**src/rtl/conv_relu_pool.sv**
```systemverilog
// Bias + ReLU + requantize stage followed by a streaming 2x2 max-pool.
// Pooled bytes come out two cycles after the input that closes each window.
module conv_relu_pool #(
  parameter int IN_W  = 21,
  parameter int MAP_W = 26,
  parameter int MAP_H = 26,
  parameter int SHIFT = 8
) (
  input  logic            clk,
  input  logic            rst_n,
  input  logic            clr,
  input  logic [IN_W-1:0] dot,
  input  logic            dot_valid,
  input  logic [15:0]     bias,
  output logic [7:0]      pool_data,
  output logic            pool_valid,
  output logic            frame_done
);

  localparam int SUM_W  = ((IN_W > 16) ? IN_W : 16) + 1;
  localparam int HALF_W = MAP_W / 2;
  localparam int COL_W  = (MAP_W > 1) ? $clog2(MAP_W) : 1;
  localparam int ROW_W  = (MAP_H > 1) ? $clog2(MAP_H) : 1;
  localparam int IDX_W  = (HALF_W > 1) ? $clog2(HALF_W) : 1;

  logic [SUM_W-1:0] sum;
  logic [SUM_W-1:0] shifted;
  logic [7:0]       q_next;
  logic [7:0]       q;
  logic             q_valid;

  logic [COL_W-1:0] col;
  logic [ROW_W-1:0] row;
  logic [7:0]       hmax;
  logic [7:0]       pair;
  logic [7:0]       pooled;
  logic [7:0]       lb_rd;
  logic [IDX_W-1:0] lb_idx;
  logic             last_col;
  logic             last_row;
  logic [7:0]       line_buf [HALF_W];

  // Sign-extend both operands to a width where the add cannot overflow.
  always_comb begin
    sum     = {{(SUM_W-IN_W){dot[IN_W-1]}}, dot} + {{(SUM_W-16){bias[15]}}, bias};
    shifted = sum >> SHIFT;
    q_next  = 8'd0;
    if (sum[SUM_W-1] || (sum == '0)) begin
      q_next = 8'd0;
    end else if (|shifted[SUM_W-1:8]) begin
      q_next = 8'hFF;
    end else begin
      q_next = shifted[7:0];
    end
  end

  always_ff @(posedge clk) begin
    if (!rst_n) begin
      q       <= 8'd0;
      q_valid <= 1'b0;
    end else if (clr) begin
      q_valid <= 1'b0;
    end else begin
      q_valid <= dot_valid;
      if (dot_valid) begin
        q <= q_next;
      end
    end
  end

  always_comb begin
    lb_idx   = IDX_W'(col >> 1);
    lb_rd    = line_buf[lb_idx];
    pair     = (q > hmax) ? q : hmax;
    pooled   = (lb_rd > pair) ? lb_rd : pair;
    last_col = (col == COL_W'(MAP_W - 1));
    last_row = (row == ROW_W'(MAP_H - 1));
  end

  always_ff @(posedge clk) begin
    if (!rst_n) begin
      col        <= '0;
      row        <= '0;
      hmax       <= 8'd0;
      pool_data  <= 8'd0;
      pool_valid <= 1'b0;
      frame_done <= 1'b0;
    end else if (clr) begin
      col        <= '0;
      row        <= '0;
      hmax       <= 8'd0;
      pool_valid <= 1'b0;
      frame_done <= 1'b0;
    end else begin
      pool_valid <= 1'b0;
      frame_done <= 1'b0;
      if (q_valid) begin
        if (!col[0]) begin
          hmax <= q;
        end else if (row[0]) begin
          pool_data  <= pooled;
          pool_valid <= 1'b1;
          frame_done <= last_row && last_col;
        end
        if (last_col) begin
          col <= '0;
          row <= last_row ? '0 : row + 1'b1;
        end else begin
          col <= col + 1'b1;
        end
      end
    end
  end

  // Never cleared: every entry is rewritten on an even row before it is read.
  always_ff @(posedge clk) begin
    if (rst_n && !clr && q_valid && col[0] && !row[0]) begin
      line_buf[lb_idx] <= pair;
    end
  end

endmodule

```
**config.mk**
```make
export PLATFORM = asap7
export DESIGN_NAME = conv_relu_pool
export DESIGN_NICKNAME = d
export VERILOG_FILES = /design/src/rtl/conv_relu_pool.sv
export SDC_FILE = /design/constraint.sdc
export NUM_CORES = 1
export LEC_CHECK = 0
export BUFFER_PORTS_ARGS = -buffer_cell BUFx4_ASAP7_75t_R
export CELL_PAD_IN_SITES_DETAIL_PLACEMENT = 1
export CELL_PAD_IN_SITES_GLOBAL_PLACEMENT = 1
export CORE_UTILIZATION = 40
export CORNER = BC
export DETAILED_ROUTE_END_ITERATION = 6
export HOLD_SLACK_MARGIN = 12.0
export PLACE_DENSITY_LB_ADDON = 0.1
export REMOVE_ABC_BUFFERS = 1
export SKIP_CTS_REPAIR_TIMING = 1
export SYNTH_ARGS = -nofsm -noshare
export SYNTH_HDL_FRONTEND = slang
export SYNTH_SLANG_ARGS = --single-unit
export TNS_END_PERCENT = 5
```
**constraint.sdc**
```tcl
# times in ps, capacitances in fF
create_clock -name clk -period 615 [get_ports clk]
set_clock_uncertainty 20 [all_clocks]
set_input_delay 184.5 -clock clk [delete_from_list [all_inputs] [get_ports clk]]
set_output_delay 184.5 -clock clk [all_outputs]
set_load 0.5 [all_outputs]
```
**asap7_excerpts/config.mk**
```make
# From asap7/config.mk (excerpt)
# A value set with ?= is a default, which the design's own settings replace.
export DONT_USE_CELLS          = *x1p*_ASAP7* *xp*_ASAP7*
export DONT_USE_CELLS          += SDF* ICG*
export PLACE_DENSITY ?= 0.60
export MIN_ROUTING_LAYER       ?= M2
export MIN_CLK_ROUTING_LAYER   ?= M4
export MAX_ROUTING_LAYER       ?= M7
```
**asap7_excerpts/tech.lef**
```lef
# From asap7/lef/asap7_tech_1x_201209.lef (excerpt)
LAYER M1
  TYPE ROUTING ;
  DIRECTION VERTICAL ;
  PITCH 0.036 ;
  WIDTH 0.018 ;
END M1
LAYER M2
  TYPE ROUTING ;
  DIRECTION HORIZONTAL ;
  WIDTH 0.018 ;
  PITCH 0.045 0.036 ;
END M2
LAYER M3
  TYPE ROUTING ;
  DIRECTION VERTICAL ;
  PITCH 0.036 ;
  WIDTH 0.018 ;
END M3
LAYER M4
  TYPE ROUTING ;
  DIRECTION HORIZONTAL ;
  PITCH 0.048 ;
  WIDTH 0.024 ;
END M4
LAYER M5
  TYPE ROUTING ;
  DIRECTION VERTICAL ;
  PITCH 0.048 ;
  WIDTH 0.024 ;
END M5
LAYER M6
  TYPE ROUTING ;
  DIRECTION HORIZONTAL ;
  PITCH 0.064 ;
  WIDTH 0.032 ;
END M6
LAYER M7
  TYPE ROUTING ;
  DIRECTION VERTICAL ;
  PITCH 0.064 ;
  WIDTH 0.032 ;
  TYPE ROUTING ;
  DIRECTION VERTICAL ;
END M7
# From asap7/lef/asap7sc7p5t_28_R_1x_220121a.lef (excerpt)
SITE asap7sc7p5t
  CLASS CORE ;
  SIZE 0.054 BY 0.270 ;
END asap7sc7p5t
```
**asap7_excerpts/setRC.tcl**
```tcl
# From asap7/setRC.tcl (excerpt)
# kohm/um and fF/um, for estimates until the routed wires are extracted.
set_layer_rc -layer M2 -resistance 4.62311E-02 -capacitance 1.84542E-01
set_layer_rc -layer M3 -resistance 3.63251E-02 -capacitance 1.53955E-01
set_layer_rc -layer M4 -resistance 2.03083E-02 -capacitance 1.89434E-01
set_layer_rc -layer M5 -resistance 1.93005E-02 -capacitance 1.71593E-01
set_layer_rc -layer M6 -resistance 1.18619E-02 -capacitance 1.76146E-01
set_layer_rc -layer M7 -resistance 1.25311E-02 -capacitance 1.47030E-01
set_wire_rc -signal -resistance 3.23151E-02 -capacitance 1.73323E-01
set_wire_rc -clock -resistance 5.13971E-02 -capacitance 1.44549E-01
```
**asap7_excerpts/cells.lib**
```liberty
/* An excerpt, not the whole library; the values are those that the flow read. It holds, for a
   selection of cell families, the type with the most total area after synthesis (run 1). It also
   covers part of the worst setup path after layout (run 1). Some of that path's arcs have their
   delay table, in full. Of an arc's conditions, only those that set its delay on the path are kept.
   Further tables are examples, with their first few index points only. All files have the units and
   conditions of the first. Everything else is left out. */
/* asap7/lib/NLDM/asap7sc7p5t_AO_RVT_FF_nldm_211120.lib.gz */
library (asap7sc7p5t_AO_RVT_FF_nldm_211120) {
  delay_model : table_lookup;
  capacitive_load_unit (1,ff);
  leakage_power_unit : "1pW";
  time_unit : "1ps";
  voltage_unit : "1V";
  nom_temperature : 0;
  nom_voltage : 0.77;
  operating_conditions (PVT_0P77V_0C) {
    process : 1;
    temperature : 0;
    voltage : 0.77;
  }
  lu_table_template (delay_template_7x7_x1) {
    variable_1 : input_net_transition;
    variable_2 : total_output_net_capacitance;
  }
  cell (AO21x1_ASAP7_75t_R) {
    area : 0.08748;
    leakage_power () {
      value : 82.0151;
    }
    pin (Y) {
      direction : output;
      function : "(A1 * A2) + (B)";
      max_capacitance : 46.08;
      timing () {
        related_pin : "A2";
        timing_sense : positive_unate;
        timing_type : combinational;
        cell_fall (delay_template_7x7_x1) {
          index_1 ("5, 10, 20, 40, 80, 160, 320");
          index_2 ("0.72, 1.44, 2.88, 5.76, 11.52, 23.04, 46.08");
          values ( \
            "13.5205, 15.6911, 19.4653, 26.3651, 39.7711, 66.3741, 119.53", \
            "14.8948, 17.0571, 20.8193, 27.7271, 41.1169, 67.7302, 120.902", \
            "17.4909, 19.6835, 23.4778, 30.3877, 43.7983, 70.4115, 123.585", \
            "21.1703, 23.4258, 27.2584, 34.3194, 47.8001, 74.4034, 127.569", \
            "26.5069, 28.8672, 32.8303, 39.9146, 53.4545, 80.2446, 133.423", \
            "34.1768, 36.7735, 40.9373, 48.097, 61.5962, 88.3598, 141.811", \
            "45.7735, 48.6897, 53.2838, 60.7222, 74.4077, 100.927, 154.238" \
          );
        }
      }
    }
    pin (A1) {
      direction : input;
      capacitance : 0.620008;
    }
    pin (A2) {
      direction : input;
      capacitance : 0.634173;
    }
    pin (B) {
      direction : input;
      capacitance : 0.634463;
    }
  }
}
/* asap7/lib/NLDM/asap7sc7p5t_OA_RVT_FF_nldm_211120.lib.gz */
library (asap7sc7p5t_OA_RVT_FF_nldm_211120) {
  lu_table_template (delay_template_7x7_x1) {
    variable_1 : input_net_transition;
    variable_2 : total_output_net_capacitance;
  }
  cell (OA211x2_ASAP7_75t_R) {
    area : 0.11664;
    leakage_power () {
      value : 109.87;
    }
    pin (Y) {
      direction : output;
      function : "(A1 * B * C) + (A2 * B * C)";
      max_capacitance : 92.16;
      timing () {
        related_pin : "B";
        timing_sense : positive_unate;
        timing_type : combinational;
        when : "(A1 * A2 * C)";
        cell_fall (delay_template_7x7_x1) {
          index_1 ("5, 10, 20, 40, 80, 160, 320");
          index_2 ("1.44, 2.88, 5.76, 11.52, 23.04, 46.08, 92.16");
          values ( \
            "25.5709, 28.4498, 33.0229, 40.6906, 54.6497, 81.6411, 135.344", \
            "27.1545, 30.0301, 34.6137, 42.2793, 56.2518, 83.2508, 136.919", \
            "30.2822, 33.1619, 37.7473, 45.4664, 59.4371, 86.4662, 140.152", \
            "37.2423, 40.0897, 44.6696, 52.339, 66.1468, 93.1346, 146.809", \
            "48.6831, 51.7503, 56.5542, 64.3494, 78.3568, 105.297, 158.872", \
            "65.2794, 68.6959, 73.9071, 82.1731, 96.3258, 123.216, 176.919", \
            "90.0987, 93.9446, 99.7867, 108.586, 123.282, 150.49, 204.032" \
          );
        }
      }
    }
    pin (A1) {
      direction : input;
      capacitance : 0.541166;
    }
    pin (A2) {
      direction : input;
      capacitance : 0.570419;
    }
    pin (B) {
      direction : input;
      capacitance : 0.437017;
    }
    pin (C) {
      direction : input;
      capacitance : 0.447261;
    }
  }
}
/* asap7/lib/NLDM/asap7sc7p5t_SIMPLE_RVT_FF_nldm_211120.lib.gz */
library (asap7sc7p5t_SIMPLE_RVT_FF_nldm_250407) {
  cell (NOR2x1_ASAP7_75t_R) {
    area : 0.08748;
    cell_leakage_power : 45.8729;
    leakage_power () {
      value : 45.8729;
    }
    pin (Y) {
      direction : output;
      function : "(!A * !B)";
      max_capacitance : 46.08;
    }
    pin (A) {
      direction : input;
      capacitance : 1.08944;
    }
    pin (B) {
      direction : input;
      capacitance : 1.10419;
    }
  }
}
/* asap7/lib/NLDM/asap7sc7p5t_SEQ_RVT_FF_nldm_220123.lib */
library (asap7sc7p5t_SEQ_RVT_FF_nldm_220123) {
  power_lut_template (passive_power_template_7x1) {
    variable_1 : input_transition_time;
  }
  cell (DFFHQNx1_ASAP7_75t_R) {
    area : 0.2916;
    leakage_power () {
      value : 150.698;
    }
    pin (QN) {
      direction : output;
      function : "IQN";
      max_capacitance : 46.08;
    }
    pin (CLK) {
      direction : input;
      capacitance : 0.52201;
      internal_power () {
        when : "(!D * !QN)";
        fall_power (passive_power_template_7x1) {
          index_1 ("5, 10, 20");
          values ( \
            "0.729938, 0.724046, 0.718802" \
          );
        }
      }
    }
    pin (D) {
      direction : input;
      capacitance : 0.62135;
    }
    ff (IQN,IQNN) {
      clocked_on : "CLK";
      next_state : "!D";
    }
  }
}
```
# After elaboration in Yosys (flattened, before gate mapping)
# Memory sizes are Yosys's and may differ from the RTL's. A register that Yosys moved wholly into a read port is not among the register bits.
# Cells that the tools add are included.
# op_classes
add_sub_neg	3
n_mul	0
div_mod_pow	0
order_cmp	2
eq_ne	2
shifts	0
n_mux	11
n_bitwise	5
n_reduce_logical	17
# ops
cell	count
$mux W8	4
$add A21 B16 Y22	1
$logic_not A22 Y1	1
$gt A8 B8 Y1	2
$add A5 B1 Y5 const B	2
$eq A5 B5 Y1 const B	2
$mux W5	2
$mux W4	2
$reduce_and A2 Y1	3
$reduce_or A6 Y1	1
$logic_and A1 B1 Y1	5
$not A1 Y1	5
$reduce_or A5 Y1	1
$reduce_and A4 Y1	1
$reduce_or A4 Y1	1
$mux W1	3
$logic_not A1 Y1	2
$reduce_or A2 Y1	1
$logic_or A1 B1 Y1	1
# word_totals
reg_bits	37
latch_bits	0
ramBits	104
mem_bits_ro	0
input_bits	41
out_inout_bits	10
wordCells	49
mem_count	1
# memory_table
name	depth	word_bits	rd	rd_ports_with_merged_regs	wr	line	rtl
line_buf	13	8	1	1	1	41	logic [7:0] line_buf [HALF_W];

# Depth between registers and ports, before layout
# Gate-level depths: netlist (run 1).
# logic_depth
ltp_word	7
depth_mapped	17
depth_no_buf	16

# Worst setup path after synthesis (run 1)
# Ideal clock, no wire load.
# synth_timing
path_type	input port to flip-flop
from	input port dot[4]
to	register q[7]
setup_ps	14.0
arrival_ps	501.2
t_required_ps	581.0
path_slack_ps	79.8
path_stages	17
path_buffers	1
cell_sequence	XOR2x2 > OA211x2 > AO21x1 > AO21x1 > AO21x1 > OR4x1 > AO21x1 > OAI21x1 > FAx1 > INVx1 > OA211x2 > AND4x1 > OA21x2 > BUFx2 > AND2x2 > OR3x1 > AOI21x1
# synth_between
elab_chain_cells	4
word_cells_on_any_way	6
classes_between	add/sub (1); mux (2); reduce/logical (3)
# synth_lines
item	line	rtl
from (decl)	12	input logic [IN_W-1:0] dot,
$add A21 B16 Y22 *	45	sum = {{(SUM_W-IN_W){dot[IN_W-1]}}, dot} + {{(SUM_W-16){bias[15]}}, bias};
$logic_not A22 Y1 or $reduce_or A6 Y1 (tied branches)	48, 50	
$logic_or A1 B1 Y1 or $mux W8 (tied branches)	48, 50	
$mux W8 *	48	if (sum[SUM_W-1] || (sum == '0)) begin
to (signal assigned)	66	q <= q_next;
to (decl)	29	logic [7:0] q;
# Every way passes the cells marked *; elsewhere a longest branch is shown, timed or not.
# A chain may end at the register's enable or synchronous reset.

# Final worst setup path (run 1)
# Same ends and word-level chain as after synthesis.

# The excerpt's cells in the synthesized netlist (run 1)
# synth_cells_by_type
lib_cell	count	area_um2
DFFHQNx1	145	42.282
AO21x1	147	12.860
NOR2x1	106	9.273
OA211x2	60	6.998
types not in the excerpt (36)	560	52.167
all cells	1018	123.580

# Slew, load and delay along the final worst setup path (run 1)
# Loads are pin plus wire capacitance. Wire resistance can move a delay away from a plain table lookup.
# layout_path_start
path_type	input port to flip-flop
input_arrival_ps	184.5
# layout_path_arcs
lib_cell	arc	edges	wire_delay_in_ps	in_slew_ps	fanout	load_cap_fF	cell_delay_ps
BUFx4	A -> Y	fall -> fall	0.0	0.1	4	3.63	18.1
XOR2x2	B -> Y	fall -> fall	0.1	10.3	2	1.69	20.4
OA211x2	C -> Y	fall -> fall	0.2	9.2	2	1.40	28.3
AO21x1	A2 -> Y	fall -> fall	0.1	11.0	2	1.55	17.6
AO21x1	A1 -> Y	fall -> fall	0.1	11.3	3	3.17	22.6
AO21x1	A1 -> Y	fall -> fall	0.6	19.6	5	4.89	29.1
OR4x1	D -> Y	fall -> fall	0.3	28.4	1	0.73	28.8
AO21x1	A2 -> Y	fall -> fall	0.1	9.9	1	1.41	16.9
OAI21x1	B -> Y	fall -> rise	0.1	10.9	1	1.71	7.7
FAx1	CI -> CON	rise -> fall	0.1	19.7	2	1.42	18.3
FAx1	CON -> SN	fall -> rise	0.0	26.4	1	0.77	14.3
INVx1	A -> Y	rise -> fall	0.1	26.6	1	0.55	7.4
OA211x2	B -> Y	fall -> fall	0.0	8.7	1	0.75	25.3
AND4x1	B -> Y	fall -> fall	0.1	9.4	2	1.76	15.1
OA211x2	B -> Y	fall -> fall	0.3	11.6	2	1.50	27.7
AO21x1	A2 -> Y	fall -> fall	0.1	11.2	2	2.13	19.0
OR3x1	B -> Y	fall -> fall	0.3	14.4	1	1.13	22.7
AOI21x1	A2 -> Y	fall -> rise	0.1	10.9	1	0.71	8.9
# layout_capture
arrival_ps	535.2
t_required_ps	643.6
path_slack_ps	108.4

==> results of run 1 <==
## cell usage after synthesis (6+ instances only)
cell / count / share of area
XOR2x2: 20 / 0.026
INVx1: 106 / 0.038
AND3x1: 38 / 0.027
NAND2x1: 70 / 0.050
OA211x2: 60 / 0.057
OAI21x1: 6 / 0.0057
NOR2x1: 106 / 0.075
AO32x1: 7 / 0.0066
MAJx2: 12 / 0.013
OA21x2: 32 / 0.026
OR3x1: 36 / 0.025
DFFHQNx1: 145 / 0.34
AND2x2: 58 / 0.041
BUFx2: 54 / 0.032
AO221x2: 7 / 0.0091
XNOR2x2: 22 / 0.029
AOI21x1: 12 / 0.011
AO21x1: 147 / 0.10
OR2x2: 17 / 0.012
AND4x1: 18 / 0.015
## power by group through the flow
stage | combinational [uW] | sequential [uW] | clock [uW]
after global routing | 179 | 363 | 431
after CTS | 172 | 363 | 419
final | 171 | 363 | 414
after detailed placement | 172 | 375 | 0
after global placement | 172 | 375 | 0
after floorplan | 134 | 374 | 0
## per-stage QoR
step | hold slack, ps | total power, uW | instances | util
finish | 25.6 | 949 | 1170 | 0.443
floorplan | 23.6 | 509 | 959 | -
global placement | 24.8 | 547 | 1140 | 0.423
CTS | 25.8 | 954 | 1170 | 0.443
detailed placement | 25.2 | 547 | 1140 | 0.423
global route | 27.8 | 973 | 1170 | 0.443
## layout make-up
cell class,instances,area [um^2]
timing repair buffer,53,5.42
inverter,106,4.64
sequential,145,42.3
fill,1949,169
tap,128,3.73
multi-input combinational,708,72.2
clock buffer,27,5.80
clock inverter,3,0.277
## metal layers
layer | share of wire | vias to the layer above
M7 | 0 | -
M6 | 0 | 0
M5 | 0.022 | 0
M4 | 0.048 | 50
M3 | 0.44 | 237
M2 | 0.49 | 4742
M1 | - | 3474
## logic make-up (layout without fill, tap and decap cells)
logic type,after synthesis,after routing,share of synthesized area
flip-flops,145,145,0.342
XOR/XNOR,45,45,0.0588
AND/OR/NAND/NOR,357,357,0.259
adder cells (fa/ha/maj),13,13,0.0144
buffers and inverters,165,189,0.0739
AO/OA/AOI/OAI,293,293,0.252
## sequential cells by signal, indices dropped and copies added (netlist names), 5 cells and up, named ones only
register	cells
pool_data	8
q	8
hmax	8
row	5
line_buf	104
col	5
## worst paths after layout
path	to	slack, ps
max	q[7]	108
min	line_buf[7][2]	26
max reg2reg	pool_data[6]	177
min reg2reg	line_buf[7][2]	26
## worst max-delay path, delay by kind of cell
| kind | cells | cell delay, ps |
|---|---|---|
| AO/OA/AOI/OAI | 10 | 203 |
| AND/OR/NAND/NOR | 3 | 67 |
| XOR/XNOR | 1 | 20 |
| adder cells (fa/ha/maj) | 1 | 33 |
| buffers and inverters | 2 | 25 |
==> flow_summary_export.csv, run 1 <==
group,metric,value,unit
setup_path,crit_start,"dot[4]",
worst_hold_path,hold_class,"reg2reg",
floorplan,start_util,0.407,
timing,slew_viol_final,0,
cts,cts_buffer_depth,2,
pwr,p_int,704,uW
synth,ys_warn_count,1,
route,routedWlPerCell,2.27,um
route,dr_wl_m4,128,um
setup_path,r2r_cells,12,
timing,hold_viol,0,
final_layout,nNetsFinal,1073,
global_routing,grt_max_degree,42,
synth,postSynthAreaPerCell,0.121,um^2
global_routing,use_m2,0.219,
cts,cts-root-buf,"BUFx4",
cts,cts.sinks,145,
worst_hold_path,min_path_cells,2,
route,initialDrtViolationCount,221,
timing,worst_slew_margin_rel,0.598,
floorplan,die_area,383,um^2
synth,ys_seq_area_frac,0.342,
final_layout,diodes,0,
global_routing,grt_overflow,0,
floorplan,num_io_pins,51,
global_routing,use_m4,0.0232,
timing,worst_slack,108,ps
global_routing,grt_pass1_wl,4.14,mm
route,route.m3.wl,1.18,mm
timing,max_freq,1970,MHz
synth,synthFlopType,"DFFHQNx1",
placement,dpl.hpwl,1.87,mm
floorplan,core-area,303,um^2
route,first_pass_iters,3,
global_routing,grt_usage,0.0847,
floorplan,rows,64,
final_layout,design_area,134,um^2
setup_path,path_cells,"BUFx4 > XOR2x2 > OA211x2 > AO21x1 > AO21x1 > AO21x1 > OR4x1 > AO21x1 > OAI21x1 > FAx1 > INVx1 > OA211x2 > AND4x1 > OA211x2 > AO21x1 > OR3x1 > AOI21x1",
route,drc,0,
pwr,switching_share,0.257,
placement,io_buffers,50,
final_layout,area_growth_syn_to_layout,8.71,%
floorplan,die_h,19.6,um
status,outcome,"finished, final reports clean",
setup_path,critPathMaxStageDelay,33,ps
setup_path,path_common_cell,"AO21x1",
setup_path,crit_fanout,5,
timing,finalCritPeriodShare,0.824,
worst_hold_path,hp-start,"line_buf[7][2]",
cts,h-tree-depth,4,
placement,dp_slack,40.5,ps
pwr,p_per_area,7060,mW/mm^2
timing,tns,0,ps
setup_path,worst_path_max_delay_cell,"FAx1",
timing,rsz0062_at_grt,"false",
pwr,switching_power,244,uW
pwr,vdd_drop_max,2.18,mV
synth,syn_inst,1018,
cts,cts_buffers,17,
floorplan,chipWidth,19.6,um
setup_path,crit_type,"in2reg",
placement,placedInstanceArea,128,um^2
final_layout,drive_gt1_frac,0.312,
route,ant_nets,0,
timing,tightest_slew,129,ps
timing,min_period,507,ps
cts,clk_pin_slew_worst_paths,12,ps
cts,clk_latency,65,ps
cts,cts_tree,"done",
setup_path,startpoint_type,"primary input",
route,vias,8503,
job,drv_cap,0,
setup_path,required,644,ps
pwr,clockPowerShare,0.437,
final_layout,final_cell_mix,"AO21x1, DFFHQNx1, INVx1, NOR2x1, NAND2x1",
placement,gp_congestion,0.546,
global_routing,grtUsagem3,0.156,
route,m2_length,1.29,mm
setup_path,crit_path_end_kind,"register",
timing,setup_viol,0,
synth,synth-async-reset-ratio,0,
global_routing,grt_pass1_vias,8085,
global_routing,grt.busiest_layer,"M2",
route,wirelength,2.65,mm
synth,synthDistinctLibCells,40,
synth,ys_ff_latch,145,
pwr,power_frac_seq,0.383,
setup_path,worstPathArrival,535,ps
pwr,power_frac_comb,0.181,
synth,syn_area,124,um^2
pwr,leakagePower,0.0939,uW
route,via_per_inst,7.27,
final_layout,layout_commonest_cell,"AO21x1",
(Power assumes the default switching activity.)
==> run 2, diff against run 1 <==
- clock period: 615 -> 500 ps (I/O delays scaled with it)
==> run 2 against run 1 <==
First-iteration DRC count is 12% lower. Sequential share of layout area shrank 0.69 points. Utilization is 1.0 points higher. Hold slack better by 0.84 ps. Via count up 2.9%. Critical path depth stayed put. Sequential cell count unchanged. Register-to-register slack got worse by 74 ps. Clock power grew 16%. Die area stayed put. Final cell count grew 3.2%. Critical path type unchanged. Critical endpoint is now q[2]. Highest routed layer unchanged.
==> flow_summary_export.csv, run 2 (same netlist as run 1, synthesis figures left out) <==
group,metric,value,unit
status,outcome,"finished, final reports clean",
setup_path,path_cells,"BUFx4 > XOR2x2 > OA211x2 > AO21x1 > AO21x1 > AO21x1 > OR4x1 > AO21x1 > OAI21x1 > FAx1 > INVx1 > OA211x2 > AND4x1 > OA211x2 > AO21x1 > NOR2x1 > AO32x1",
setup_path,startpoint_type,"primary input",
cts,clk_latency,63,ps
route,via_per_inst,7.25,
setup_path,r2r_slack,103,ps
floorplan,die_h,19.6,um
cts,cts-root-buf,"BUFx4",
final_layout,diodes,0,
setup_path,worst_path_max_delay_cell,"FAx1",
final_layout,final_core_util,0.453,
worst_hold_path,min_to,"line_buf[7][2]",
timing,worst_slew_margin_rel,0.604,
cts,cts_buffer_depth,2,
route,ant_nets,0,
pwr,leakagePower,0.0962,uW
setup_path,required,531,ps
cts,h-tree-depth,4,
timing,slew_viol_final,0,
setup_path,r2r_cells,11,
floorplan,start_util,0.407,
job,drv_cap,0,
timing,setup_viol,0,
floorplan,core-area,303,um^2
global_routing,grt_max_degree,34,
worst_hold_path,hold_class,"reg2reg",
worst_hold_path,min_path_cells,2,
global_routing,grt_overflow,0,
floorplan,num_io_pins,51,
route,route.m3.wl,1.19,mm
setup_path,crit_start,"bias[4]",
global_routing,grt_usage,0.0847,
global_routing,grt_pass1_vias,8152,
pwr,vdd_drop_max,2.56,mV
final_layout,fin_cells,1207,
final_layout,drive_gt1_frac,0.335,
final_layout,nNetsFinal,1108,
route,routedWlPerCell,2.21,um
setup_path,r2r-end,"pool_data[2]",
timing,rsz0062_at_grt,"false",
global_routing,grt_pass1_wl,4.16,mm
timing,tightest_slew,127,ps
cts,cts_tree,"done",
setup_path,crit_path_end_kind,"register",
placement,dpl.hpwl,1.91,mm
final_layout,layout_commonest_cell,"AO21x1",
setup_path,critPathMaxStageDelay,32,ps
cts,clk_pin_slew_worst_paths,12,ps
route,vias,8753,
timing,finalCritPeriodShare,0.911,
route,drc,0,
timing,hold_viol,0,
placement,dpl.cell_count,1175,
placement,gp_congestion,0.548,
placement,io_buffers,50,
pwr,p_per_area,8390,mW/mm^2
final_layout,regMostFlops,"line_buf",
setup_path,worstPathArrival,486,ps
setup_path,crit_fanout,4,
route,m2_length,1.27,mm
floorplan,chipWidth,19.6,um
timing,max_freq,2200,MHz
final_layout,area_growth_syn_to_layout,11.1,%
cts,cts_buffers,17,
route,initialDrtViolationCount,195,
pwr,power,1150,uW
setup_path,timing.rr.start,"q[7]",
final_layout,final_cell_mix,"AO21x1, DFFHQNx1, INVx1, NOR2x1, NAND2x1",
setup_path,crit_type,"in2reg",
final_layout,largest_register_ffs,104,
worst_hold_path,hp-start,"line_buf[7][2]",
route,first_pass_iters,4,
floorplan,die_area,383,um^2
floorplan,rows,64,
route,wirelength,2.66,mm
route,dr_wl_m4,150,um
setup_path,path_common_cell,"AO21x1",
cts,cts.sinks,145,
timing,min_period,455,ps
[run 2: final cells by class]
cell class              count  area [um^2]
clock buffers              22         4.67
well taps                 128         3.73
clock inverters            10         1.25
inverters                 106         4.64
multi-input cells         708         72.2
fillers                  1991          166
repair buffers             88         8.60
flip-flops and latches    145         42.3
[run 2: worst max path at each step]
| stage | slack (ps) | cells past startpoint | end |
|---|---|---|---|
| 2_1_floorplan | -23 | 11 | pool_data[0] |
| 3_3_place_gp | -17 | 17 | q[1] |
| 3_5_place_dp | -19 | 17 | q[2] |
| 4_1_cts | 46 | 17 | q[7] |
| 5_1_grt | 37 | 17 | q[2] |
| 6_report | 45 | 17 | q[2] |
[run 2: report_power, final]
group / total [uW] / switching (uW) / leakage (uW) / internal [uW]
sequential: 446 / 4.50 / 0.0202 / 441
combinational: 226 / 119 / 0.0706 / 107
clock: 481 / 203 / 0.00532 / 278
total: 1150 / 327 / 0.0962 / 826
[run 2: metal layers]
metal  global-route usage  part of all wire
M6                      0                 0
M2                  0.221              0.48
M5                 0.0172             0.021
M3                  0.156              0.45
M7                      0                 0
M4                 0.0200             0.056
[run 2: per-stage QoR]
stage          hold WS [ps]  setup TNS, ps  setup slack [ps]  cell area (um^2)
6_report               26.4              0              44.5               137
5_1_grt                28.0              0              37.5               137
4_1_cts                26.4              0              46.1               137
3_5_place_dp           25.7          -89.0             -19.1               131
3_3_place_gp           24.7          -81.1             -17.1               131
2_1_floorplan          23.6           -164             -23.4               119
[run 2: critical path, delay by kind of cell]
family	cells	cell delay, ps
xor gates and xnor gates	1	20
AOI/OAI and AO/OA	10	203
buffers and inverters	2	24
adders and majority gates	1	32
and+or+nand+nor	3	54
